### config.mk
export PLATFORM = ihp-sg13g2
export DESIGN_NAME = csa_seq_adder
export DESIGN_NICKNAME = d
export VERILOG_FILES = /design/src/rtl/csa_pkg.sv /design/src/rtl/csa_chunk_add.sv /design/src/rtl/csa_seq_adder.sv
export SDC_FILE = /design/constraint.sdc
export NUM_CORES = 1
export LEC_CHECK = 0
export ABC_CLOCK_PERIOD_IN_PS = 2250
export BUFFER_PORTS_ARGS = -buffer_cell sg13g2_buf_2
export CAP_MARGIN = 15
export CORE_AREA = 18 18 202 205
export CTS_CLUSTER_DIAMETER = 80
export DETAILED_ROUTE_END_ITERATION = 10
export DIE_AREA = 0 0 220 223
export HOLD_SLACK_MARGIN = 0.12
export PLACE_DENSITY_LB_ADDON = 0.08
export SETUP_SLACK_MARGIN = 0.15
export SLEW_MARGIN = 25
export SYNTH_ARGS = -nofsm -noshare
export SYNTH_HDL_FRONTEND = slang
export SYNTH_HIERARCHICAL = 1
export SYNTH_SLANG_ARGS = --single-unit
### constraint.sdc
create_clock -name clk -period 2.25 [get_ports clk]
set_input_delay 0.225 -clock clk [delete_from_list [all_inputs] [get_ports clk]]
set_output_delay 0.225 -clock clk [all_outputs]
set_load 0.03 [all_outputs]
### src/rtl/csa_pkg.sv
// Shared types and constants for the sequential conditional-sum adder controller.
// The subtract feature of csa_seq_adder is enabled with the CSA_SEQ_SUB_EN macro.
package csa_pkg;

    typedef enum logic [1:0] {
        IDLE = 2'd0,
        RUN  = 2'd1,
        DONE = 2'd2
    } csa_state_e;

    localparam int DEF_OP_WIDTH = 64;
    localparam int DEF_CHUNK    = 16;

    function automatic int nchunk(input int op_w, input int ch_w);
        return op_w / ch_w;
    endfunction

endpackage

### src/rtl/csa_chunk_add.sv
// One CHUNK-wide conditional sum adder slice: both carry-in cases are formed in
// parallel and the incoming carry picks one, so the carry only crosses a mux.
module csa_chunk_add #(
    parameter int CHUNK = 16
) (
    input  logic [CHUNK-1:0] a,
    input  logic [CHUNK-1:0] b,
    input  logic             cin,
    output logic [CHUNK-1:0] sum,
    output logic             cout,
    output logic             c_msb
);

    logic [CHUNK:0] sum0;
    logic [CHUNK:0] sum1;

    assign sum0 = {1'b0, a} + {1'b0, b};
    assign sum1 = {1'b0, a} + {1'b0, b} + (CHUNK+1)'(1);

    assign {cout, sum} = cin ? sum1 : sum0;

    // Carry into the top bit, recovered from that bit's sum and operands.
    assign c_msb = sum[CHUNK-1] ^ a[CHUNK-1] ^ b[CHUNK-1];

endmodule

### src/rtl/csa_seq_adder.sv
// Multi-cycle wide adder: walks OP_WIDTH operands through one CHUNK-bit adder slice.
// Define CSA_SEQ_SUB_EN to add the sub port (a - b with borrow-in = cin).
module csa_seq_adder
    import csa_pkg::*;
#(
    parameter int OP_WIDTH = DEF_OP_WIDTH,
    parameter int CHUNK    = DEF_CHUNK
) (
    input  logic                clk,
    input  logic                rst_n,
    input  logic                in_valid,
    output logic                in_ready,
    input  logic [OP_WIDTH-1:0] a,
    input  logic [OP_WIDTH-1:0] b,
    input  logic                cin,
`ifdef CSA_SEQ_SUB_EN
    input  logic                sub,
`endif
    output logic                out_valid,
    input  logic                out_ready,
    output logic [OP_WIDTH-1:0] sum,
    output logic                cout,
    output logic                ovf,
    output logic                busy
);

    localparam int NCHUNK = nchunk(OP_WIDTH, CHUNK);
    localparam int IDX_W  = (NCHUNK > 1) ? $clog2(NCHUNK) : 1;
    localparam logic [IDX_W-1:0] LAST_IDX = IDX_W'(NCHUNK - 1);

    csa_state_e state, state_nxt;

    logic [IDX_W-1:0]          idx;
    logic [OP_WIDTH-1:0]       a_q;
    logic [OP_WIDTH-1:0]       b_q;
    logic [OP_WIDTH-1:0]       res_q;
    logic                      carry_q;
    logic                      cout_q;
    logic                      ovf_q;
    logic [CHUNK-1:0]          slice;
    logic                      chunk_cout;
    logic                      chunk_cmsb;
    logic                      last;
    logic [OP_WIDTH+CHUNK-1:0] res_cat;

    csa_chunk_add #(.CHUNK(CHUNK)) u_chunk (
        .a     (a_q[CHUNK-1:0]),
        .b     (b_q[CHUNK-1:0]),
        .cin   (carry_q),
        .sum   (slice),
        .cout  (chunk_cout),
        .c_msb (chunk_cmsb)
    );

    assign last    = (idx == LAST_IDX);
    // New slice enters at the top; after NCHUNK shifts slice 0 sits at the bottom.
    assign res_cat = {slice, res_q};

    always_ff @(posedge clk or negedge rst_n) begin
        if (!rst_n) begin
            state <= IDLE;
        end else begin
            state <= state_nxt;
        end
    end

    always_comb begin
        state_nxt = state;
        case (state)
            IDLE:    if (in_valid)  state_nxt = RUN;
            RUN:     if (last)      state_nxt = DONE;
            DONE:    if (out_ready) state_nxt = IDLE;
            default: state_nxt = IDLE;
        endcase
    end

    always_ff @(posedge clk or negedge rst_n) begin
        if (!rst_n) begin
            idx     <= '0;
            a_q     <= '0;
            b_q     <= '0;
            res_q   <= '0;
            carry_q <= 1'b0;
            cout_q  <= 1'b0;
            ovf_q   <= 1'b0;
        end else begin
            case (state)
                IDLE: begin
                    if (in_valid) begin
                        a_q <= a;
`ifdef CSA_SEQ_SUB_EN
                        b_q     <= sub ? ~b : b;
                        carry_q <= cin ^ sub;
`else
                        b_q     <= b;
                        carry_q <= cin;
`endif
                        idx <= '0;
                    end
                end
                RUN: begin
                    a_q     <= a_q >> CHUNK;
                    b_q     <= b_q >> CHUNK;
                    res_q   <= res_cat[OP_WIDTH+CHUNK-1:CHUNK];
                    carry_q <= chunk_cout;
                    idx     <= idx + IDX_W'(1);
                    if (last) begin
                        cout_q <= chunk_cout;
                        ovf_q  <= chunk_cmsb ^ chunk_cout;
                    end
                end
                default: ;
            endcase
        end
    end

    assign in_ready  = (state == IDLE);
    assign out_valid = (state == DONE);
    assign busy      = (state != IDLE);
    assign sum       = res_q;
    assign cout      = cout_q;
    assign ovf       = ovf_q;

endmodule

Word level (Yosys, flattened, before mapping). Index checks and enable logic that the tools add are counted.

Add/subtract/negate cells: 3. Multipliers: 0. Div/mod/pow operators: 0. $lt $le $gt $ge: 0. Eq/ne operators: 6. Shifts and indexed selects: 0. Mux-type cells: 13. Bitwise gates (word level): 3. Reductions and logical operators: 6.

Operator list (count): $pmux W64 S2 (2); $mux W64 (2); $add A16 B16 Y17 (1); $add A17 B1 Y17 const B (1); $mux W17 (1); $mux W2 (4); $pmux W2 S3 (1); $eq A2 B2 Y1 const B (2); $ne A2 B2 Y1 const B (2); $pmux W2 S2 (1); $reduce_and A2 Y1 (2); $reduce_bool A2 Y1 (2); $reduce_and A3 Y1 (1); $xor A1 B1 Y1 (3); $add A2 B1 Y2 const B (1); $eq A2 B1 Y1 const B (1); $logic_not A2 Y1 (1); $ne A2 B1 Y1 const B (1); $pmux W1 S2 (1); $mux W1 (1).

Register bits after elaboration: 199. Latch bits: 0. Memory bits (writable): 0. Bits in read-only memories: 0. Output and inout bits: 69. Memories kept: 0.

Depth between registers and ports, before layout. Gate-level depths: netlist of run 1.

Word-level depth: 6. Gate-level depth with buffers: 13.

Modules after synthesis. The synthesis of run 1 kept the hierarchy.

By module, submodules not included: csa_seq_adder (times used 1, cells an instance 846, area an instance 16131.8 sq um); csa_chunk_add (times used 1, cells an instance 202, area an instance 2115.3 sq um).

Least setup slack after synthesis of run 1. OpenSTA, ideal clock, no wires.

Kind: register to register. Start: register b_q[3]. End: register ovf_q, in the netlist ovf. Setup time: 0.119 ns. Arrival: 1.798 ns. Data required time: 2.131 ns. Setup slack: 0.332 ns. Stages on the path, launching flop included: 13. Buffers on the path: 0. Cell sequence: dfrbpq_1 inv_1 o21ai_1 a22oi_1 a221oi_1 nor2_2 or2_1 a221oi_1 a21oi_2 a21oi_2 a21o_1 xor2_1 mux2_1.

Word-level cells in the longest chain between the ends: 6.

RTL lines: start: declaration (RTL line csa_seq_adder.sv:35) `logic [OP_WIDTH-1:0] b_q;`; start signal: assignment (RTL line csa_seq_adder.sv:103) `b_q <= b_q >> CHUNK;`; $add A16 B16 Y17 * (RTL line csa_chunk_add.sv:17, csa_chunk_add.sv:18); $add A17 B1 Y17 (RTL line csa_chunk_add.sv:18) `assign sum1 = {1'b0, a} + {1'b0, b} + (CHUNK+1)'(1);`; $mux W17 * (RTL line csa_chunk_add.sv:20) `assign {cout, sum} = cin ? sum1 : sum0;`; $xor A1 B1 Y1 * (2 in a row) (RTL line csa_chunk_add.sv:23) `assign c_msb = sum[CHUNK-1] ^ a[CHUNK-1] ^ b[CHUNK-1];`; net chunk_cmsb (RTL line csa_seq_adder.sv:42) `logic chunk_cmsb;`; $xor A1 B1 Y1 * (RTL line csa_seq_adder.sv:109) `ovf_q <= chunk_cmsb ^ chunk_cout;`; end signal: assignment (RTL line csa_seq_adder.sv:109); end: declaration (RTL line csa_seq_adder.sv:39) `logic ovf_q;`.

The timed path passes the listed nets; every way through them passes the cells marked *. A chain may end at the register's enable or synchronous reset.

Worst setup path in the final report of run 1.
Start: register a_q[6]. End: register ovf_q, in the netlist ovf.

Elaborated cells between the ends (all ways): 6. Those cells by class: add/sub: 2; mux: 1; bitwise: 3.

RTL lines: start: declaration (RTL line csa_seq_adder.sv:34) `logic [OP_WIDTH-1:0] a_q;`; start signal: assignment (RTL line csa_seq_adder.sv:102) `a_q <= a_q >> CHUNK;`; $add A16 B16 Y17 * (RTL line csa_chunk_add.sv:17, csa_chunk_add.sv:18); $add A17 B1 Y17 (RTL line csa_chunk_add.sv:18); $mux W17 * (RTL line csa_chunk_add.sv:20); net chunk_cout (RTL line csa_seq_adder.sv:41) `logic chunk_cout;`; $xor A1 B1 Y1 * (RTL line csa_seq_adder.sv:109).

Marked as above.

==> results of run 1 <==
worst reg2reg max path, delay by kind of cell, from the launching register on:
family	cells	stage delay [ps]
buf+inv	2	230
compound gates	5	590
xor+xnor	1	110
flops	1	210
simple gates	5	640
mux	1	100
worst min path at each step:
stage	startpoint	end	slack (ps)
2_1_floorplan	a_q[48]	a_q[48]	270
3_3_place_gp	a_q[49]	a_q[49]	280
3_5_place_dp	a_q[50]	a_q[50]	290
4_1_cts	b[3]	b_q[3]	120
5_1_grt	a[4]	a_q[4]	120
6_report	cin	carry_q	130
sequential cells by signal (all words and copies together), names as in the netlist:
name	count
a_q	64
idx	2
sum	64
carry_q	1
b_q	64
ovf	1
state	2
cout	1
through the flow:
step	util	hold slack, ps
after floorplan	-	271
after global placement	0.600	283
after detailed placement	0.600	287
after CTS	0.707	123
after global routing	0.710	123
final	0.710	129
per-layer routing:
layer / vias to the layer above / wire (µm) / track usage
Metal1: 4716 / - / -
Metal2: 4204 / 21800 / 0.285
Metal3: 218 / 18600 / 0.176
Metal4: 0 / 1460 / 0.00474
Metal5: - / 0 / 0
cell type report:
cell class	count	area, µm²
Timing Repair Buffer	485	5060
Clock inverter	7	38.1
Clock buffer	49	1500
Fill cell	1492	9840
Multi-Input combinational cell	628	6990
Sequential cell	199	9770
Inverter	140	767
what timing repair did:
action                                 4_1_cts  5_1_grt
hold buffers                               128        0
gates resized for setup                      0       18
setup endpoints to repair                    0        4
setup buffers                                0        8
endpoints found under the hold margin      124        0
placed cells by master (no fill, tap or decap), types with 3 or more instances in the layout:
cell and count:
sg13g2_nor3_1 103, sg13g2_xnor2_1 23, sg13g2_nor3_2 3, sg13g2_nor2_1 118
sg13g2_dlygate4sd3_1 128, sg13g2_and2_1 5, sg13g2_nor2b_1 4, sg13g2_or2_1 9
sg13g2_nor2_2 3, sg13g2_xor2_1 14, sg13g2_buf_16 16, sg13g2_buf_2 207
sg13g2_dfrbpq_2 10, sg13g2_a221oi_1 102, sg13g2_a22oi_1 8, sg13g2_nand2b_1 7
sg13g2_o21ai_1 90, sg13g2_nand3b_1 6, sg13g2_buf_8 33, sg13g2_buf_1 150
sg13g2_a21oi_1 17, sg13g2_nand3_1 7, sg13g2_nand2_1 18, sg13g2_dfrbpq_1 189
sg13g2_mux2_2 3, sg13g2_a21o_1 5, sg13g2_inv_2 3, sg13g2_mux2_1 67
sg13g2_inv_1 144, sg13g2_a21oi_2 5
logic make-up (layout without fill, tap and decap cells):
kind of cell	Yosys count	count (layout)	share of synthesized area
xor+xnor	37	37	0.0294
buf+inv	221	681	0.0843
compound gates	227	227	0.146
mux	70	70	0.0699
flops	199	199	0.534
simple gates	294	294	0.136
synth_stat cells (3+ instances only):
cell | count | area share
sg13g2_nand3_1 | 7 | 0.0035
sg13g2_nor2b_1 | 4 | 0.0020
sg13g2_a21oi_1 | 19 | 0.0094
sg13g2_buf_2 | 25 | 0.012
sg13g2_xnor2_1 | 23 | 0.018
sg13g2_nor2_2 | 3 | 0.0018
sg13g2_or2_1 | 9 | 0.0045
sg13g2_o21ai_1 | 90 | 0.045
sg13g2_buf_4 | 6 | 0.0048
sg13g2_a21oi_2 | 3 | 0.0024
sg13g2_nand2_1 | 18 | 0.0072
sg13g2_mux2_1 | 67 | 0.067
sg13g2_nor2_1 | 118 | 0.047
sg13g2_and2_1 | 5 | 0.0025
sg13g2_nor3_1 | 106 | 0.053
sg13g2_xor2_1 | 14 | 0.011
sg13g2_nand2b_1 | 7 | 0.0035
sg13g2_buf_1 | 44 | 0.018
sg13g2_a22oi_1 | 8 | 0.0048
sg13g2_a221oi_1 | 102 | 0.081
sg13g2_mux2_2 | 3 | 0.0033
sg13g2_inv_1 | 139 | 0.041
sg13g2_dfrbpq_1 | 199 | 0.53
sg13g2_a21o_1 | 5 | 0.0035
sg13g2_nand3b_1 | 6 | 0.0042
sg13g2_buf_8 | 6 | 0.0078
report_power, final:
part	total (mW)	switching (mW)	internal [mW]
sequential	8.10	0.851	7.24
clock	3.19	1.06	2.12
combinational	6.70	3.62	3.08
total	18.0	5.54	12.4
==> results.py, run 1 <==
metrics = {
    "sta": {
        "final.setup.worst_slack_ps": 267,
        "unrepaired_setup_endpoints_after_global_routing": "false",
        "max_clock_freq_ghz": 0.504,
        "fin_crit_sh": 0.881,
        "fin_crit_ps": 1980,
        "drv_slew": 0,
        "fanout_violations": 1,
        "timing_worst_slew_pin_value_ps": 277,
        "hold_viol_final": 0,
        "finalSetupViolCount": 0,
        "final.setup_skew_ps": 8.99,
        "max_slew_margin": 0.890,
        "setup_total_negative_slack_ps": 0,
    },
    "clocking": {
        "clock_tree.root_cell": "sg13g2_buf_8",
        "clock_tree.htree_level_count": 5,
        "clock_path_buffers": 3,
        "tritoncts.num_buffers": 49,
        "cts_tree": "done",
        "cts.sink_count": 199,
        "clock_latency_ps": 380,
        "path_clk_slew_ps": 30,
    },
    "placement": {
        "place_worst_setup_slack_ps": 198,
        "buffer_ports.inserted": 201,
        "routabilityCongestion": 0.542,
        "place.detailed.instances": 1316,
        "cell_area_after_placement_um2": 20400,
        "hpwl_um": 30900,
    },
    "floorplanning": {
        "initial_utilization": 0.537,
        "top_level_ports": 202,
        "dieArea_um2": 49100,
        "well_tap_count": 0,
        "fp-row-count": 49,
        "floorplan.core_area_um2": 34000,
        "dieHeight_um": 223,
        "chipWidth_um": 220,
    },
    "setup_path": {
        "worst-path-max-fanout": 6,
        "cpMaxStageDelayCell": "sg13g2_dfrbpq_1",
        "worstPathArrival_ps": 2250,
        "critical_path_cell_sequence": "nor2_1 -> nor3_2 -> nor3_2 -> a221oi_1 -> buf_2 -> or4_1 -> and3_1 -> a221oi_1 -> a21oi_2 -> buf_1 -> a21oi_1 -> a21o_1 -> xor2_1 -> mux2_1",
        "worstSetupStartpoint": "a_q[6]",
        "timing.critical_path.buf_inv": 2,
        "r2r_end": "ovf",
        "critical-path-max-stage-delay_ps": 210,
        "worst_r2r_path_depth": 14,
        "worst_r2r_startpoint": "a_q[6]",
        "critPathTopFamily": "simple AND/OR/NAND/NOR gates",
        "worstSetupEndpoint": "ovf",
        "worst_setup_path_start_kind": "register",
        "r2r_slack_ps": 270,
        "critical_path_depth": 14,
        "setup.worst_path.class": "reg -> reg",
        "critPathCaptureType": "register",
        "critical_path_required_ps": 2510,
    },
    "status": {
        "violations": "fanout limit",
        "outcome": "finished with violations",
    },
    "pwr": {
        "power.static_leakage_nw": 818,
        "peakVddDrop_mv": 10.5,
        "power_per_cell_area_nw_per_um2": 745,
        "power.total_mw": 18.0,
    },
    "cells_and_area": {
        "stdcell_count": 1508,
        "final_nets": 1636,
        "post_route_cells_drive_above_1_share": 0.191,
        "post_route_cell_area_um2": 24100,
        "antenna-diode-count": 0,
        "area_growth_syn_to_layout_pct": 32.2,
    },
    "logic_synthesis": {
        "synth_seq_cells": 199,
        "synth_fp_nets": 1181,
        "syn_area_per_cell_um2": 17.4,
        "number_of_different_library_cells_in_the_post_synthesis_netlist": 34,
        "yosys_warnings": 4,
        "ys.flop_type": "sg13g2_dfrbpq_1",
        "netlist_area_um2": 18200,
        "yosysSeqAreaShare": 0.534,
        "synthCells": 1048,
    },
    "global_routing": {
        "initial_antenna_violation_count": 0,
        "grt_pass1_vias": 9504,
        "grt_use_total": 0.113,
        "grt_pass1_wl_um": 64100,
        "globalRoute.totalOverflow": 0,
        "grt_max_degree": 17,
    },
    "drt": {
        "drcViolationCount": 0,
        "vias_per_inst": 6.06,
        "wire_per_inst_um": 27.8,
        "drt_pass_1_iters": 5,
        "antenna_violating_nets_post_route": 0,
        "num_vias": 9138,
        "drt_first_iter_violations": 549,
        "routed_wirelength_um": 41900,
    },
    "run": {
        "max_cap_violations": 0,
    },
    "hold_path": {
        "timing.hold.worst_path_depth": 3,
        "hp-class": "in -> reg",
    },
}
Note: power is estimated with default switching activity, not from simulation.
==> run 2: changes to the inputs <==
Settings changed: PLACE_DENSITY_LB_ADDON 0.08 to 0.15.
==> run 2 against run 1 <==
Effect of this change: the run still ends with fanout limit unresolved; maximum frequency grew 0.47%; via count up 0.56%; utilization about the same; sequential cell count is the same; routed wire length grew 0.92%; power increased by 0.13%; critical path depth shrank 2; clock-buffer cell count did not move; combinational power is essentially flat; register-to-register slack is essentially flat; global-route usage increased by 0.15 points; sequential share of layout area is essentially flat; largest cell class unchanged.
==> results.py, run 2 (synthesis results as in run 1) <==
metrics = {
    "status": {
        "outcome": "finished with violations",
        "violations": "fanout limit",
    },
    "drt": {
        "routed_wirelength_um": 42300,
        "num_vias": 9189,
        "drt_first_iter_violations": 554,
        "metal2_length_um": 21900,
        "wire_per_inst_um": 28.1,
        "drcViolationCount": 0,
        "vias_per_inst": 6.11,
        "drt_pass_1_iters": 5,
        "metal4WireLength_um": 1560,
        "antenna_violating_nets_post_route": 0,
        "routed_metal3_length_um": 18800,
    },
    "setup_path": {
        "worst_setup_path_start_kind": "register",
        "r2r_end": "ovf",
        "critPathCaptureType": "register",
        "setup.worst_path.class": "reg -> reg",
        "worst-path-max-fanout": 5,
        "worst_r2r_startpoint": "b_q[1]",
        "worst_r2r_path_depth": 12,
        "r2r_slack_ps": 280,
        "critical_path_required_ps": 2510,
        "worstPathArrival_ps": 2230,
    },
    "cells_and_area": {
        "fillers": 1461,
        "mostFrequentLayoutCell": "sg13g2_buf_2",
        "final_nets": 1633,
        "area_growth_syn_to_layout_pct": 32.3,
        "mostFrequentLayoutCells": "207 x sg13g2_buf_2, 188 x sg13g2_dfrbpq_1, 145 x sg13g2_buf_1",
        "post_route_cells_drive_above_1_share": 0.194,
        "antenna-diode-count": 0,
    },
    "placement": {
        "hpwl_um": 30600,
        "buffer_ports.inserted": 201,
        "routabilityCongestion": 0.550,
    },
    "hold_path": {
        "hold_end": "a_q[2]",
        "hp-class": "in -> reg",
        "min_delay_src": "a[2]",
        "timing.hold.worst_path_depth": 3,
    },
    "clocking": {
        "cts_tree": "done",
        "clock_tree.root_cell": "sg13g2_buf_8",
        "cts.sink_count": 199,
        "path_clk_slew_ps": 30,
        "clock_path_buffers": 3,
        "clock_latency_ps": 370,
        "clock_tree.htree_level_count": 5,
        "tritoncts.num_buffers": 49,
    },
    "sta": {
        "final.setup_skew_ps": 8.28,
        "max_clock_freq_ghz": 0.507,
        "fin_crit_sh": 0.877,
        "drv_slew": 0,
        "fin_hold_ws_ps": 138,
        "fin_crit_ps": 1970,
        "setup_total_negative_slack_ps": 0,
        "unrepaired_setup_endpoints_after_global_routing": "false",
        "fanout_violations": 1,
        "finalSetupViolCount": 0,
        "max_slew_margin": 0.864,
        "timing_worst_slew_pin_value_ps": 340,
        "hold_viol_final": 0,
    },
    "global_routing": {
        "grt_pass1_wl_um": 65000,
        "globalRoute.totalOverflow": 0,
        "grt_use_total": 0.115,
        "grt_max_degree": 17,
        "grt_pass1_vias": 9536,
        "initial_antenna_violation_count": 0,
    },
    "floorplanning": {
        "chipWidth_um": 220,
        "well_tap_count": 0,
        "dieArea_um2": 49100,
        "top_level_ports": 202,
        "fp-row-count": 49,
        "initial_utilization": 0.537,
        "floorplan.core_area_um2": 34000,
        "dieHeight_um": 223,
    },
    "pwr": {
        "peakVddDrop_mv": 27.1,
        "power.static_leakage_nw": 822,
        "power_per_cell_area_nw_per_um2": 746,
    },
    "run": {
        "max_cap_violations": 0,
    },
}
-- run 2: final cells by class --
class | count | area (µm²) | area share
clock buffers | 49 | 1500 | 0.0623
clock inverters | 7 | 38.1 | 0.00158
inverters | 140 | 767 | 0.0318
multi-input cells | 628 | 7000 | 0.290
flip-flops and latches | 199 | 9770 | 0.405
repair buffers | 482 | 5060 | 0.210
-- run 2: worst max path at each step --
stage                     startpoint  end  cells after the start
final                         b_q[1]  ovf                     12
after global routing          a_q[4]  ovf                     13
after CTS                     a_q[4]  ovf                     13
after detailed placement      a_q[4]  ovf                     13
after global placement        a_q[0]  ovf                     13
after floorplan               b_q[3]  ovf                     12
-- run 2: where the power goes --
group | switching (mW) | internal, mW
clock network | 1.08 | 2.12
registers | 0.836 | 7.25
logic | 3.65 | 3.07
-- run 2: critical path, stage by stage, from the launching register on --
cell and delay [ps]:
sg13g2_dfrbpq_2 200, sg13g2_a22oi_1 110, sg13g2_o21ai_1 230, sg13g2_and4_1 210, sg13g2_o21ai_1 70, sg13g2_a21oi_1 150, sg13g2_nand3_1 140, sg13g2_a221oi_1 170
sg13g2_a21oi_2 90, sg13g2_a21oi_2 120, sg13g2_a21o_1 150, sg13g2_xor2_1 120, sg13g2_mux2_1 100
-- run 2: per-stage QoR --
stage	instances	total power, mW	utilization	setup WS [ps]	cell area [µm²]
after floorplan	1048	12.7	-	332	18200
after global placement	1314	14.3	0.600	240	20400
after detailed placement	1314	14.5	0.600	188	20400
after CTS	1499	17.8	0.708	172	24000
after global routing	1505	18.9	0.711	155	24100
final	1505	18.0	0.711	276	24100
-- run 2: routing by layer --
layer	global-route usage	vias up	part of all wire
Metal5	0	-	0
Metal4	0.00502	0	0.037
Metal3	0.179	219	0.44
Metal1	-	4717	-
Metal2	0.289	4253	0.52
-- run 2: repair_timing --
action                                  CTS  global route
gates resized for setup                   0            22
hold buffers                            129             0
setup buffers                             0             6
endpoints found under the hold margin   125             0
endpoints found under the setup margin    0             4
==> run 3: changes to the inputs <==
Settings changed: CORE_AREA 18 18 202 205 to 18 18 242 245, DIE_AREA 0 0 220 223 to 0 0 260 263.
==> run 3 against run 2 <==
Effect of this change: the run still ends with fanout limit unresolved; via count down 1.6%; worst setup slack worse by 110 ps; global-route usage down 3.3 points; clock power about the same; maximum frequency down 5.1%; utilization down 22 points; design area up 0.53%; clock-buffer cell count unchanged; power up 0.19%; sequential share of layout area down 0.25 points; combinational power up 0.6%; die area up 39%; largest power group unchanged.
==> results.py, run 3 (synthesis results as in run 1) <==
metrics = {
    "status": {
        "outcome": "finished with violations",
        "violations": "fanout limit",
    },
    "setup_path": {
        "critical_path_cell_sequence": "nor2_1 -> nor3_2 -> nor3_1 -> a221oi_1 -> buf_2 -> o21ai_1 -> and3_1 -> a221oi_1 -> buf_2 -> a21oi_2 -> buf_2 -> a21oi_2 -> a21o_1 -> xor2_1 -> mux2_1",
        "worst_setup_path_start_kind": "register",
        "worstPathArrival_ps": 2330,
        "r2r_slack_ps": 170,
        "worst-path-max-fanout": 5,
        "critical-path-top-cell-by-count": "sg13g2_buf_2",
        "critPathCaptureType": "register",
        "critical_path_required_ps": 2500,
        "setup.worst_path.class": "reg -> reg",
        "cpMaxStageDelayCell": "sg13g2_dfrbpq_1",
        "critical-path-max-stage-delay_ps": 220,
    },
    "sta": {
        "drv_slew": 0,
        "final.setup_skew_ps": 16.8,
        "fin_crit_ps": 2080,
        "unrepaired_setup_endpoints_after_global_routing": "true",
        "timing_worst_slew_pin_value_ps": 270,
        "setup_total_negative_slack_ps": 0,
        "max_slew_margin": 0.892,
        "fanout_violations": 1,
        "max_clock_freq_ghz": 0.481,
        "fin_crit_sh": 0.924,
        "finalSetupViolCount": 0,
        "hold_viol_final": 0,
    },
    "floorplanning": {
        "dieArea_um2": 68400,
        "initial_utilization": 0.366,
        "fp-row-count": 59,
        "top_level_ports": 202,
        "floorplan.core_area_um2": 49900,
        "chipWidth_um": 260,
        "well_tap_count": 0,
        "dieHeight_um": 263,
    },
    "pwr": {
        "power_per_cell_area_nw_per_um2": 743,
        "power.static_leakage_nw": 1770,
        "peakVddDrop_mv": 10.2,
    },
    "placement": {
        "hpwl_um": 33400,
        "cell_area_after_placement_um2": 20400,
        "buffer_ports.inserted": 201,
        "routabilityCongestion": 0.544,
        "place.detailed.instances": 1316,
    },
    "cells_and_area": {
        "mostFrequentLayoutCell": "sg13g2_buf_2",
        "post_route_cell_area_um2": 24300,
        "final_nets": 1652,
        "stdcell_count": 1524,
        "area_growth_syn_to_layout_pct": 33.0,
        "mostFrequentLayoutCells": "210 x sg13g2_buf_2, 193 x sg13g2_dfrbpq_1, 161 x sg13g2_buf_1",
        "antenna-diode-count": 0,
        "post_route_cells_drive_above_1_share": 0.190,
    },
    "global_routing": {
        "grt_pass1_wl_um": 65600,
        "grt_use_total": 0.0823,
        "globalRoute.totalOverflow": 0,
        "grt_max_degree": 17,
        "initial_antenna_violation_count": 0,
        "grt_pass1_vias": 9593,
    },
    "clocking": {
        "cts_tree": "done",
        "clock_path_buffers": 3,
        "clock_tree.root_cell": "sg13g2_buf_8",
        "cts.sink_count": 199,
        "clock_latency_ps": 380,
        "clock_tree.htree_level_count": 5,
        "path_clk_slew_ps": 30,
        "tritoncts.num_buffers": 49,
    },
    "drt": {
        "drt_first_iter_violations": 395,
        "vias_per_inst": 5.93,
        "antenna_violating_nets_post_route": 0,
        "drt_pass_1_iters": 5,
        "num_vias": 9043,
        "drcViolationCount": 0,
        "routed_wirelength_um": 43100,
        "wire_per_inst_um": 28.3,
    },
    "hold_path": {
        "hp-class": "in -> reg",
    },
    "run": {
        "max_cap_violations": 0,
    },
}
-- run 3: changes by cell type in the layout (fill, tap and decap cells not counted), sizes merged --
cell         change
buf             +18
dlygate4sd3      +1
-- run 3: final cells by class --
type                       instances  area (µm²)
clock buffer                      49        1500
clock inverter                     7        38.1
fill                            2882       25600
inverter                         140         766
multi-input combinational        628        7010
sequential                       199        9760
timing repair buffer             501        5200
-- run 3: worst max-delay path: cells and delay by family, from the launching register on --
kind | cells | cell delay [ps]
xor gates and xnor gates | 1 | 110
buffers and inverters | 3 | 350
and+or+nand+nor | 4 | 560
muxes | 1 | 120
DFF | 1 | 220
AOI/OAI and AO/OA | 6 | 620
-- run 3: final timing paths --
check / start / end / depth (start not counted)
setup / recovery: a_q[6] / ovf / 15
hold / removal: a[5] / a_q[5] / 3
setup reg to reg: a_q[6] / ovf / 15
hold reg to reg: a_q[52] / a_q[52] / 2
max in group asynchronous: rst_n / b_q[4] / 5
min in group asynchronous: rst_n / a_q[52] / 2
-- run 3: per-layer routing --
layer | vias up | track usage | wire (µm)
Metal5 | - | 0 | 0
Metal4 | 0 | 0.000954 | 807
Metal3 | 140 | 0.141 | 20800
Metal2 | 4159 | 0.192 | 21600
Metal1 | 4744 | - | -
-- run 3: power breakdown --
group	switching, mW	internal, mW
Sequential	0.825	7.23
Combinational	3.62	3.15
Clock	1.09	2.12
-- run 3: what timing repair did --
action	CTS	global route
setup endpoints to repair	2	6
endpoints found under the hold margin	131	0
gates resized for setup	6	14
pin swaps	6	13
setup buffers	8	14
hold buffers	130	0
-- run 3: per-stage QoR --
step	setup slack, ps	hold slack, ps	util	total power, mW
final	170	134	0.487	18.0
after global routing	56.8	136	0.487	19.1
after CTS	153	126	0.483	18.0
after detailed placement	102	287	0.408	14.5
after global placement	126	284	0.408	14.5
after floorplan	332	271	-	12.7
